`src/rtl/gf_mult_pipe.sv`:
```
// Pipelined GF(2^M) multiply-accumulate: out_p = (a*b mod G) ^ c, G = x^M + in_g, ROWS array rows per stage.
// Latency M/ROWS cycles from acceptance to out_valid; sustains one operation per cycle.
// Backpressure: global stall, in_ready = ~out_valid | out_ready; a stalled pipe freezes whole, bubbles kept.
module gf_mult_pipe #(
  parameter int M    = 8,
  parameter int ROWS = 1,
  parameter int TAGW = 4
) (
  input  logic            clk,
  input  logic            rst_n,
  input  logic            in_valid,
  output logic            in_ready,
  input  logic [M-1:0]    in_a,
  input  logic [M-1:0]    in_b,
  input  logic [M-1:0]    in_g,
  input  logic [M-1:0]    in_c,
  input  logic [TAGW-1:0] in_tag,
  output logic            out_valid,
  input  logic            out_ready,
  output logic [M-1:0]    out_p,
  output logic [TAGW-1:0] out_tag,
  output logic            busy
);
  localparam int S = M / ROWS;

  if ((M % ROWS) != 0 || M < 2 || M > 64) begin : g_param_check
    $error("gf_mult_pipe: M must be 2..64 and a multiple of ROWS");
  end

  // Stage registers, index k = 1..S; stage S feeds the output ports directly.
  logic            vld_q [1:S];
  logic [M-1:0]    p_q   [1:S];
  logic [M-1:0]    a_q   [1:S];
  logic [M-1:0]    g_q   [1:S];
  logic [M-1:0]    b_q   [1:S];
  logic [M-1:0]    c_q   [1:S];
  logic [TAGW-1:0] tag_q [1:S];

  // Source of each stage: index 0 is the input ports, index k is stage k.
  logic            src_vld [0:S-1];
  logic [M-1:0]    src_p   [0:S-1];
  logic [M-1:0]    src_a   [0:S-1];
  logic [M-1:0]    src_g   [0:S-1];
  logic [M-1:0]    src_b   [0:S-1];
  logic [M-1:0]    src_c   [0:S-1];
  logic [TAGW-1:0] src_tag [0:S-1];

  // Values each stage captures when the pipe advances.
  logic            nxt_vld [1:S];
  logic [M-1:0]    nxt_p   [1:S];
  logic [M-1:0]    nxt_a   [1:S];
  logic [M-1:0]    nxt_g   [1:S];
  logic [M-1:0]    nxt_b   [1:S];
  logic [M-1:0]    nxt_c   [1:S];
  logic [TAGW-1:0] nxt_tag [1:S];

  logic adv;

  // The whole pipe moves unless a finished result is waiting on the consumer.
  assign adv       = ~vld_q[S] | out_ready;
  assign in_ready  = adv;
  assign out_valid = vld_q[S];
  assign out_p     = p_q[S];
  assign out_tag   = tag_q[S];

  // Route the input ports and the first S-1 stages to their successors.
  always_comb begin
    src_vld[0] = in_valid;
    src_p[0]   = '0;
    src_a[0]   = in_a;
    src_g[0]   = in_g;
    src_b[0]   = in_b;
    src_c[0]   = in_c;
    src_tag[0] = in_tag;
    for (int k = 1; k < S; k++) begin
      src_vld[k] = vld_q[k];
      src_p[k]   = p_q[k];
      src_a[k]   = a_q[k];
      src_g[k]   = g_q[k];
      src_b[k]   = b_q[k];
      src_c[k]   = c_q[k];
      src_tag[k] = tag_q[k];
    end
  end

  // Apply ROWS array rows per stage; b is consumed MSB first and shifted left, c is folded in after the last row.
  always_comb begin : rows
    logic [M-1:0] p;
    logic [M-1:0] b;
    p = '0;
    b = '0;
    for (int k = 1; k <= S; k++) begin
      p = src_p[k-1];
      b = src_b[k-1];
      for (int r = 0; r < ROWS; r++) begin
        p = {p[M-2:0], 1'b0} ^ (p[M-1] ? src_g[k-1] : '0) ^ (b[M-1] ? src_a[k-1] : '0);
        b = {b[M-2:0], 1'b0};
      end
      nxt_vld[k] = src_vld[k-1];
      nxt_p[k]   = (k == S) ? (p ^ src_c[k-1]) : p;
      nxt_a[k]   = src_a[k-1];
      nxt_g[k]   = src_g[k-1];
      nxt_b[k]   = b;
      nxt_c[k]   = src_c[k-1];
      nxt_tag[k] = src_tag[k-1];
    end
  end

  // Pipeline registers: cleared by reset, loaded together on adv, otherwise frozen.
  always_ff @(posedge clk or negedge rst_n) begin
    if (!rst_n) begin
      for (int k = 1; k <= S; k++) begin
        vld_q[k] <= 1'b0;
        p_q[k]   <= '0;
        a_q[k]   <= '0;
        g_q[k]   <= '0;
        b_q[k]   <= '0;
        c_q[k]   <= '0;
        tag_q[k] <= '0;
      end
    end else if (adv) begin
      for (int k = 1; k <= S; k++) begin
        vld_q[k] <= nxt_vld[k];
        p_q[k]   <= nxt_p[k];
        a_q[k]   <= nxt_a[k];
        g_q[k]   <= nxt_g[k];
        b_q[k]   <= nxt_b[k];
        c_q[k]   <= nxt_c[k];
        tag_q[k] <= nxt_tag[k];
      end
    end
  end

  // busy reflects any stage holding a live operation.
  always_comb begin
    busy = 1'b0;
    for (int k = 1; k <= S; k++) begin
      busy = busy | vld_q[k];
    end
  end

endmodule

```
`config.mk`:
```
export PLATFORM = asap7
export DESIGN_NAME = gf_mult_pipe
export DESIGN_NICKNAME = d
export VERILOG_FILES = /design/src/rtl/gf_mult_pipe.sv
export SDC_FILE = /design/constraint.sdc
export NUM_CORES = 1
export LEC_CHECK = 0
export ABC_AREA = 1
export BUFFER_PORTS_ARGS = -buffer_cell BUFx2_ASAP7_75t_R
export CAP_MARGIN = 20
export CORE_MARGIN = 1.2
export CORE_UTILIZATION = 45
export CORNER = WC
export CTS_CLUSTER_DIAMETER = 8
export CTS_CLUSTER_SIZE = 30
export DETAILED_ROUTE_END_ITERATION = 10
export SYNTH_ARGS = -nofsm -noshare
export SYNTH_HDL_FRONTEND = slang
export SYNTH_SLANG_ARGS = --single-unit
```
`constraint.sdc`:
```
# times in ps, capacitances in fF
create_clock -name clk -period 680 [get_ports clk]
set_input_delay 34 -clock clk [delete_from_list [all_inputs] [get_ports clk]]
set_output_delay 34 -clock clk [all_outputs]
set_load 2 [all_outputs]
```
==> results of run 1 <==
cell families after synthesis:
family,after synthesis,synth area share [%]
other,1,0.0207
buffers and inverters,158,5.02
and+or+nand+nor,229,9.53
xor gates and xnor gates,113,8.58
AOI/OAI and AO/OA,478,23.0
DFF,300,53.8
cell type report:
type | instances | area (µm²)
Tie cell | 300 | 13.1
Multi-Input combinational cell | 820 | 86.9
Tap cell | 158 | 4.61
Timing Repair Buffer | 203 | 15.9
Clock inverter | 17 | 4.32
Inverter | 39 | 1.87
Clock buffer | 28 | 8.16
Sequential cell | 300 | 114
Fill cell | 2299 | 212
worst max-delay path: cells and delay by family (launching register included):
family   cells  cell delay (ps)
flops        1              112
buf+inv      3              241
power groups by stage:
stage	registers [mW]	clock network, mW	logic (mW)
after detailed placement	0.856	0	0.756
after global routing	0.861	0.420	0.818
after CTS	0.848	0.407	0.778
after global placement	0.853	0	0.749
after floorplan	0.793	0	0.737
final	0.844	0.403	0.773
per-layer routing:
| layer | part of all wire, % | vias to the layer above |
|---|---|---|
| M7 | 0 | - |
| M6 | 0 | 0 |
| M5 | 1.5 | 0 |
| M4 | 5.7 | 46 |
| M3 | 52 | 402 |
| M2 | 40 | 7468 |
| M1 | - | 4754 |
worst max path at each step:
stage          slack, ps                   to  cells after the start                  start
3_3_place_gp         193  p_q[48]$_DFFE_PN0P_                      6              out_ready
4_1_cts              136            out_valid                      3  out_valid$_DFFE_PN0P_
5_1_grt              114            out_valid                      3  out_valid$_DFFE_PN0P_
3_5_place_dp         189  p_q[48]$_DFFE_PN0P_                      6              out_ready
6_report             139            out_valid                      3  out_valid$_DFFE_PN0P_
2_1_floorplan        315  a_q[23]$_DFFE_PN0P_                      7  out_valid$_DFFE_PN0P_
registers in the layout, indices dropped and copies added (netlist names):
register and cells:
nxt_vld 7, out_p 8, a_q 56, b_q 28
p_q 56, out_tag 4, nxt_tag 28, g_q 56
out_valid 1, c_q 56
placed cells by master, fill, tap and decap left out, types with 4 or more instances in the layout:
cell type / Yosys / layout
DFFASRHQNx1: 300 / 300
OAI21x1: 221 / 221
NOR2x1: 174 / 174
INVx4: 0 / 4
AO32x1: 8 / 8
BUFx2: 105 / 180
INVx1: 38 / 36
NAND2x1: 10 / 10
BUFx6f: 0 / 6
BUFx8: 0 / 6
OR3x1: 42 / 42
INVx6: 0 / 4
OA21x2: 8 / 8
XOR2x2: 106 / 106
TIEHIx1: 1 / 300
BUFx5: 0 / 7
XNOR2x2: 7 / 7
BUFx16f: 0 / 22
BUFx3: 14 / 8
AO21x1: 241 / 241
through the flow:
step           power [mW]  hold WS [ps]
2_1_floorplan        1.53          5.75
3_3_place_gp         1.60          63.3
3_5_place_dp         1.61          62.6
4_1_cts              2.03         0.568
5_1_grt              2.10         0.536
6_report             2.02         -5.38
==> summary.md, run 1 <==
| Metric | Value |
|---|---|
| Vias | `approximately 13000` |
| Root Driver | `BUFx8` |
| Site row count | `79` |
| Setup TNS | `0 ps` |
| Grt peak-use layer | `M2` |
| Boundary Pins | `55` |
| Final #Nets | `1729` |
| Sequential power share | `about two fifths` |
| Final hold violations | `2` |
| Setup Crit Path Kind | `flip-flop to output port` |
| Violated checks | `hold timing` |
| Setup Skew | `14.0 ps` |
| Worst Setup Start Kind | `flip-flop` |
| Sequential-to-total area share from yosys stat | `53.8%` |
| Vert. Die Dim | `about 24 µm` |
| GRT Overall Usage | `~7.7%` |
| CP Data Required Time | `roughly 650 ps` |
| Max Root-Sink Buffers | `3` |
| Maxcap violations | `0` |
| First-pass GRT wire length | `6090 µm` |
| Clock latency on the worst-skew pair | `135 ps` |
| Post-synth top cells | `300 x DFFASRHQNx1, 241 x AO21x1, 221 x OAI21x1` |
| Aggregate routed wire length | `3660 µm` |
| Arrival @ worst endpoint | `just over 500 ps` |
| CP most frequent cell | `BUFx2` |
| Register bit count reported by yosys | `300` |
| CTS tree | `built` |
| # DRC | `0` |
| VDD IR-drop max | `approximately 0.0038 V` |
| Synth area leader | `DFFASRHQNx1` |
| # Post-CTS Setup Buffers | `0` |
| Average cell area after synthesis | `approximately 0.17 µm²` |
| Clock sink total | `300` |
| Post-placement cell area | `between 200 and 250 µm²` |
| Wl on M2 | `1480 µm` |
| M3 WL | `approximately 1900 µm` |
| Ys Warns | `1` |
| Synth top area cells | `DFFASRHQNx1 54%, OAI21x1 12%, AO21x1 10%, XOR2x2 8.0%, NOR2x1 7.2%` |
| Pwr Density | `between 8000 and 9000 mW/mm²` |
| Leak | `around 2200 nW` |
| Number of global-route vias before repair | `approximately 12000` |
| CP max stage cell | `DFFASRHQNx1` |
| Gate power share | `between 30% and 40%` |
| I/O Buffers | `54` |
| Max stage delay on crit path | `around 110 ps` |
| Die width | `about 24 µm` |
| M4 wire len | `208 µm` |
| Status | `complete, but fails checks` |
| Per-cell routed wire length | `around 2 µm` |
| Global routing usage on M2 | `18.6%` |
| Critical R2R Launch | `out_valid$_DFFE_PN0P_` |
| Worst-margin pin slew | `263 ps` |
| DP Worst Slack | `roughly 190 ps` |
| Clock slew at the register clock pins of the worst setup and hold paths | `roughly 22 ps` |
| Crit-path cells | `BUFx2, INVx4, BUFx2` |
| RSZ-0062 raised after global routing | `no` |
| GRT M4 Usage | `under 10%` |
| Via/cell ratio | `roughly 6.8` |
| RePlAce Congestion | `0.527` |
| Switch Pwr | `approximately 0.73 mW` |
| Reg2Reg Depth | `5` |
| Hold slack | `-5.38 ps` |
| Largest net degree at the start of global routing | `84` |
| Critical Path End Type | `output port` |
| Initial Util | `45.8%` |
| End of the worst register-to-register path | `c_q[14]$_DFFE_PN0P_` |
| HPWL after detailed placement | `approximately 2200 µm` |
| Post-Layout Cell Count | `roughly 1900` |
| Post-route cell area | `around 250 µm²` |
| Synth unique cells | `17` |
| Cell Area, Synth | `211 µm²` |
| CTS Hold Buffers Added | `between 100 and 150` |
| Clock H-tree levels | `1` |
| Pre-antenna DRT Iters | `4` |
| Final period util | `79.6%` |
| Share of cells above drive strength 1 | `between 20% and 30%` |
| Antenna viol nets, final | `0` |
| Slew Limit Fails | `0` |
| Ant. Diodes | `0` |
| Critical path peak fanout | `76` |
| Final worst slack | `~140 ps` |
| Core area | `~460 µm²` |
| Power Internal | `about 1.3 mW` |
| FMAX | `1850 MHz` |
| P&R area growth vs syn | `17.7%` |
| Synthesized instance count | `1279` |
| CTS Buf Count | `25` |
| Finish-stage setup viols | `0` |
| Final min period | `approximately 540 ps` |
| Core Util, Final | `a little over half` |
| Clock share of power | `around a fifth` |
| Relative slew slack | `between 15 and 20%` |
| Flop2flop setup slack | `~180 ps` |
| Cell with the most instances after synthesis | `DFFASRHQNx1` |
| Dpl cells | `~1700` |
| Total gr overflow | `0` |
| Synth Flop Type | `DFFASRHQNx1` |
| Die Area | `around 580 µm²` |
| Initial DRC count | `between 200 and 300` |
| Synth top area share | `between 50 and 60%` |
| GR Util M3 | `around 16%` |
| Switching Fraction | `a little over a third` |
| Async set or reset register ratio after synthesis | `100%` |
| Worst min path class | `input pin to async pin` |
No activity file was read; power rests on OpenSTA's default activity.
==> run 2, diff against run 1 <==
clock period = 560 ps   (was 680 ps; I/O delays follow)
==> run 2 against run 1 <==
Highest routed layer unchanged. First-iteration DRC count increased by 3.0%. Largest cell class unchanged. Die area is the same. Via count increased by 0.31%. Design area hardly changed. The run now ends clean. Largest power group unchanged. Critical path depth did not move.
==> summary.md, run 2 (synthesis results as in run 1) <==
| Metric | Value |
|---|---|
| Worst-margin pin slew | `279 ps (+16.2 ps)` |
| Max Root-Sink Buffers | `3 (unchanged)` |
| Critical Path End Type | `output port` |
| Pre-antenna DRT Iters | `4 (unchanged)` |
| Boundary Pins | `55 (unchanged)` |
| Initial Util | `45.8% (unchanged)` |
| I/O Buffers | `54 (unchanged)` |
| Final hold violations | `0 (-2)` |
| Setup TNS | `0 ps (unchanged)` |
| Ant. Diodes | `0 (unchanged)` |
| Per-cell routed wire length | `1.94 µm (-1.3%)` |
| RSZ-0062 raised after global routing | `no` |
| Vias | `12700 (+0.31%)` |
| CTS Buf Count | `23 (-8.0%)` |
| Power Internal | `1.54 mW (+19%)` |
| Slew Limit Fails | `0 (unchanged)` |
| Total gr overflow | `0 (unchanged)` |
| Core area | `461 µm² (unchanged)` |
| M4 wire len | `202 µm (-2.9%)` |
| Critical path peak fanout | `53 (-30%)` |
| Die width | `24.1 µm (unchanged)` |
| Wl on M2 | `1470 µm (-1.0%)` |
| Die Area | `579 µm² (unchanged)` |
| Setup Skew | `14.9 ps (+0.901 ps)` |
| Pwr Density | `9700 mW/mm² (+19%)` |
| Finish-stage setup viols | `0 (unchanged)` |
| Site row count | `79 (unchanged)` |
| Final #Nets | `1756 (+1.6%)` |
| Vert. Die Dim | `24.1 µm (unchanged)` |
| First-pass GRT wire length | `6070 µm (-0.31%)` |
| Clock sink total | `300 (unchanged)` |
| Share of cells above drive strength 1 | `23.0% (+1.1 points)` |
| Final min period | `about 540 ps` |
| Relative slew slack | `12.7% (-5.1 points)` |
| GRT Overall Usage | `7.63% (-0.043 points)` |
| Worst Setup Start Kind | `flip-flop` |
| CTS tree | `built` |
| CP Data Required Time | `532 ps (-114 ps)` |
| Core Util, Final | `54.0% (about the same)` |
| # DRC | `0 (unchanged)` |
| FMAX | `approximately 1900 MHz` |
| Sequential power share | `42.5% (+0.7 points)` |
| Crit-path cells | `INVx4, BUFx3, BUFx2` |
| Worst min path class | `input pin to async pin` |
| Final period util | `95.8%` |
| Largest net degree at the start of global routing | `123 (+46%)` |
| Clock share of power | `18.4% (-1.6 points)` |
| Antenna viol nets, final | `0 (unchanged)` |
| Initial DRC count | `305 (+3.0%)` |
| Clock H-tree levels | `1 (unchanged)` |
| Status | `finished clean` |
| Maxcap violations | `0 (unchanged)` |
| Aggregate routed wire length | `3660 µm (about the same)` |
| Gate power share | `39.1% (+0.8 points)` |
| CP max stage cell | `DFFASRHQNx1` |
| Clock slew at the register clock pins of the worst setup and hold paths | `23 ps (about the same)` |
| Arrival @ worst endpoint | `508 ps (about the same)` |
| Switching Fraction | `36.0% (+0.039 points)` |
| VDD IR-drop max | `0.00369 V (-2.5%)` |
| Number of global-route vias before repair | `12200 (+2.6%)` |
| Via/cell ratio | `6.72 (-1.0%)` |
| Setup Crit Path Kind | `flip-flop to output port` |
| RePlAce Congestion | `0.530 (+0.47%)` |
| Root Driver | `BUFx8` |
| # Post-CTS Setup Buffers | `0 (unchanged)` |
| Clock latency on the worst-skew pair | `133 ps (-3 ps)` |
| Switch Pwr | `0.868 mW (+19%)` |
| M3 WL | `1920 µm (+0.58%)` |
| P&R area growth vs syn | `17.7% (about the same)` |
| HPWL after detailed placement | `2230 µm (+1.2%)` |
| Fillcell total | `2359 (+2.6%)` |
| Most frequent cells in the layout | `300 x DFFASRHQNx1, 300 x TIEHIx1, 241 x AO21x1` |
| Leak | `2160 nW (about the same)` |
| Max stage delay on crit path | `122 ps (+11 ps)` |
[run 2: timing repair]
item,4_1_cts,5_1_grt
hold buffers,146,2
setup endpoints to repair,0,2
endpoints found under the hold margin,125,2
[run 2: path summary, 6_finish.rpt]
check	cells after the start	endpoint	slack, ps	startpoint
worst max-delay path	3	out_valid	24	out_valid$_DFFE_PN0P_
worst min-delay path	4	c_q[8]$_DFFE_PN0P_	5	rst_n
worst max register to register	5	p_q[57]$_DFFE_PN0P_	121	out_valid$_DFFE_PN0P_
worst min register to register	1	c_q[49]$_DFFE_PN0P_	81	c_q[49]$_DFFE_PN0P_
max in group asynchronous	4	g_q[20]$_DFFE_PN0P_	480	rst_n
min in group clk	5	b_q[58]$_DFFE_PN0P_	6	in_b[1]
[run 2: cell type report]
type | count | area, µm² | share of cell area, %
clock buffers | 25 | 7.32 | 2.94
inverters | 39 | 1.87 | 0.751
flip-flops and latches | 300 | 114 | 45.7
multi-input cells | 820 | 86.9 | 34.9
repair buffers | 232 | 18.0 | 7.25
tie cells | 300 | 13.1 | 5.28
clock inverters | 16 | 3.11 | 1.25
well taps | 158 | 4.61 | 1.85
[run 2: power groups by stage]
stage | Clock, mW | Sequential [mW] | Combinational [mW]
after floorplan | 0 | 0.963 | 0.895
after global placement | 0 | 1.04 | 0.912
after detailed placement | 0 | 1.04 | 0.921
after CTS | 0.449 | 1.03 | 0.950
after global routing | 0.465 | 1.04 | 0.998
final | 0.444 | 1.02 | 0.944
[run 2: stage by stage]
step	hold slack [ps]	setup WS (ps)	cells	power (mW)	cell area [µm²]
floorplan	-0.248	195	1578	1.86	224
global placement	64.3	157	1701	1.95	227
detailed placement	63.9	157	1701	1.96	227
CTS	0.576	12.3	1888	2.43	248
global route	1.41	0.237	1890	2.51	249
finish	4.90	23.7	1890	2.41	249
[run 2: critical path: cells and delay by family (launching register included)]
family	cells	cell delay [ps]
buf+inv	3	243
flops	1	122
[run 2: layer usage]
| metal | track usage [%] | part of all wire (%) | vias up |
|---|---|---|---|
| M4 | 1.43 | 5.5 | 57 |
| M3 | 16.6 | 53 | 393 |
| M2 | 17.9 | 40 | 7453 |
| M6 | 0 | 0 | 0 |
| M1 | - | - | 4806 |
| M5 | 1.28 | 1.8 | 0 |
| M7 | 0 | 0 | - |
==> run 3, diff against run 2 <==
CELL_PAD_IN_SITES_DETAIL_PLACEMENT = 1   (was not set)
CELL_PAD_IN_SITES_GLOBAL_PLACEMENT = 2   (was not set)
PLACE_DENSITY_LB_ADDON = 0.1   (was not set)
==> run 3 against run 2 <==
Clock power increased by 14%. Power increased by 2.9%. Global-route usage increased by 0.91 points. Flip-flop and latch count unchanged. Wire length increased by 11%. Largest power group unchanged. Worst hold slack improved by 0.16 ps. Non-clock buffer count decreased by 1. Register-to-register slack got worse by 42 ps. First-iteration DRC count decreased by 19%.
==> summary.md, run 3 (synthesis results as in run 1) <==
| Metric | Value |
|---|---|
| Status | `finished clean` |
| P&R area growth vs syn | `18.6%` |
| Setup Skew | `17.9 ps (+2.96 ps)` |
| Relative slew slack | `24.4% (+12 points)` |
| M3 WL | `2160 µm (+12%)` |
| Gate power share | `38.2% (-0.9 points)` |
| HPWL after detailed placement | `2340 µm (+4.9%)` |
| FMAX | `1970 MHz (+5.5%)` |
| Worst Setup Start Kind | `flip-flop` |
| Total gr overflow | `0 (unchanged)` |
| Core Util, Final | `54.4% (+0.41 points)` |
| Pre-antenna DRT Iters | `4 (unchanged)` |
| Root Driver | `BUFx8` |
| Final hold violations | `0 (unchanged)` |
| Wl on M2 | `1590 µm (+8.5%)` |
| Via/cell ratio | `6.85 (+1.9%)` |
| CTS tree | `built` |
| Max stage delay on crit path | `105 ps (-18 ps)` |
| Post-Layout Cell Count | `1896 (+0.32%)` |
| CP Data Required Time | `532 ps (about the same)` |
| End of the worst register-to-register path | `p_q[59]$_DFFE_PN0P_` |
| Clock slew at the register clock pins of the worst setup and hold paths | `21 ps (-2 ps)` |
| Site row count | `79 (unchanged)` |
| CP Depth | `4 (+1)` |
| Dpl cells | `1696 (-0.29%)` |
| Final min period | `508 ps (-28.0 ps)` |
| Most frequent cells in the layout | `300 x DFFASRHQNx1, 300 x TIEHIx1, 241 x AO21x1` |
| Initial DRC count | `248 (-19%)` |
| Power Internal | `1.59 mW (+3.4%)` |
| Switch Pwr | `0.885 mW (+1.9%)` |
| Final #Nets | `1759 (+0.17%)` |
| Maxcap violations | `0 (unchanged)` |
| First-pass GRT wire length | `6670 µm (+9.8%)` |
| Slew Limit Fails | `0 (unchanged)` |
| Hold slack | `5.06 ps (+0.162 ps)` |
| Largest net degree at the start of global routing | `70 (-43%)` |
| Die width | `24.1 µm (unchanged)` |
| CTS Buf Count | `27 (+17%)` |
| Per-cell routed wire length | `2.13 µm (+10%)` |
| Fillcell total | `2975 (+26%)` |
| Ant. Diodes | `0 (unchanged)` |
| Vert. Die Dim | `24.1 µm (unchanged)` |
| Critical Path End Type | `output port` |
| I/O Buffers | `54 (unchanged)` |
| Number of global-route vias before repair | `12600 (+3.6%)` |
| Antenna viol nets, final | `0 (unchanged)` |
| Sequential power share | `41.3% (-1.2 points)` |
| Crit-path cells | `NOR2x2, CKINVDCx10, BUFx6f, BUFx2` |
| Die Area | `579 µm² (unchanged)` |
| RePlAce Congestion | `0.524 (-1.0%)` |
| Switching Fraction | `35.7% (-0.33 points)` |
| Flop2flop setup slack | `79 ps (-42 ps)` |
| Final period util | `90.8% (-5.0 points)` |
| Initial Util | `45.8% (unchanged)` |
| Top delay family on crit path | `buffers and inverters` |
| Pwr Density | `9900 mW/mm² (+2.1%)` |
| VDD IR-drop max | `0.00438 V (+19%)` |
| CP max stage cell | `DFFASRHQNx1` |
| Setup Crit Path Kind | `flip-flop to output port` |
| Worst-margin pin slew | `242 ps (-37.5 ps)` |
| Setup crit start | `out_valid$_DFFE_PN0P_` |
| M4 wire len | `197 µm (-2.5%)` |
| Setup TNS | `0 ps (unchanged)` |
| Clock sink total | `300 (unchanged)` |
| Clock H-tree levels | `1 (unchanged)` |
| Core area | `461 µm² (unchanged)` |
| Aggregate routed wire length | `4050 µm (+11%)` |
| Critical R2R Launch | `out_valid$_DFFE_PN0P_` |
| Reg2Reg Depth | `6 (+1)` |
| Critical path peak fanout | `60 (+13%)` |
| Max Root-Sink Buffers | `3 (unchanged)` |
| Top sig layer | `M5` |
| GRT Overall Usage | `8.54% (+0.91 points)` |
| Multi-input logic area | `86.9 µm² (unchanged)` |
| Worst min path class | `input pin to async pin` |
| Clock latency on the worst-skew pair | `145 ps (+12 ps)` |
| Clock share of power | `20.4% (+2.0 points)` |
| Arrival @ worst endpoint | `480 ps (-28 ps)` |
| RSZ-0062 raised after global routing | `no` |
| Sequential Area | `114 µm² (unchanged)` |
| Vias | `13000 (+2.2%)` |
| Finish-stage setup viols | `0 (unchanged)` |
| Boundary Pins | `55 (unchanged)` |
| WP buf/inv | `3 (unchanged)` |
| # DRC | `0 (unchanged)` |
| Share of cells above drive strength 1 | `23.2% (+0.27 points)` |
| Leak | `2210 nW (+1.9%)` |
| CP endpoint | `in_ready` |
==> run 3: cell count changes in the layout (fill, tap and decap cells not counted), sizes merged <==
cell	change
BUF	+6
==> run 3: area by class of cell <==
cell class                      count  share of cell area, %
Clock buffer                       32                   3.61
Tie cell                          300                   5.24
Tap cell                          158                   1.84
Multi-Input combinational cell    820                   34.7
Inverter                           39                  0.838
Sequential cell                   300                   45.4
Clock inverter                     16                   1.19
Timing Repair Buffer              231                   7.21
==> run 3: repair_timing <==
item,4_1_cts,5_1_grt
setup buffers,0,1
hold buffers,150,1
setup endpoints to repair,1,1
cloned,0,0
pin swaps,0,0
endpoints found under the hold margin,113,2
==> run 3: worst min path at each step <==
stage | to
after floorplan | a_q[10]$_DFFE_PN0P_
after CTS | p_q[61]$_DFFE_PN0P_
after detailed placement | g_q[14]$_DFFE_PN0P_
after global routing | p_q[61]$_DFFE_PN0P_
final | c_q[21]$_DFFE_PN0P_
after global placement | c_q[61]$_DFFE_PN0P_
==> run 3: worst reg2reg max path: cells and delay by family, from the launching register on <==
family                 cells  stage delay [ps]
buffers and inverters      4              217
AO/OA/AOI/OAI              2              127
flip-flops                 1              105
==> run 3: metrics by stage <==
| step | setup slack, ps | power, mW | instance area (µm²) |
|---|---|---|---|
| 6_report | 51.8 | 2.48 | 250 |
| 5_1_grt | 25.6 | 2.59 | 250 |
| 4_1_cts | 1.71 | 2.50 | 250 |
| 3_5_place_dp | 127 | 1.96 | 227 |
| 3_3_place_gp | 136 | 1.95 | 227 |
| 2_1_floorplan | 195 | 1.86 | 224 |
==> run 3: layer usage <==
metal,vias up,global-route usage (%)
M7,-,0
M3,447,18.7
M5,0,1.44
M4,65,1.50
M6,0,0
M1,4815,-
M2,7667,19.8
==> run 3: power by group through the flow <==
stage               clock network, mW  registers [mW]  logic (mW)
floorplan                           0           0.963       0.895
global placement                    0            1.04       0.914
detailed placement                  0            1.04       0.925
CTS                             0.514            1.03       0.953
global route                    0.532            1.05        1.01
finish                          0.506            1.03       0.949
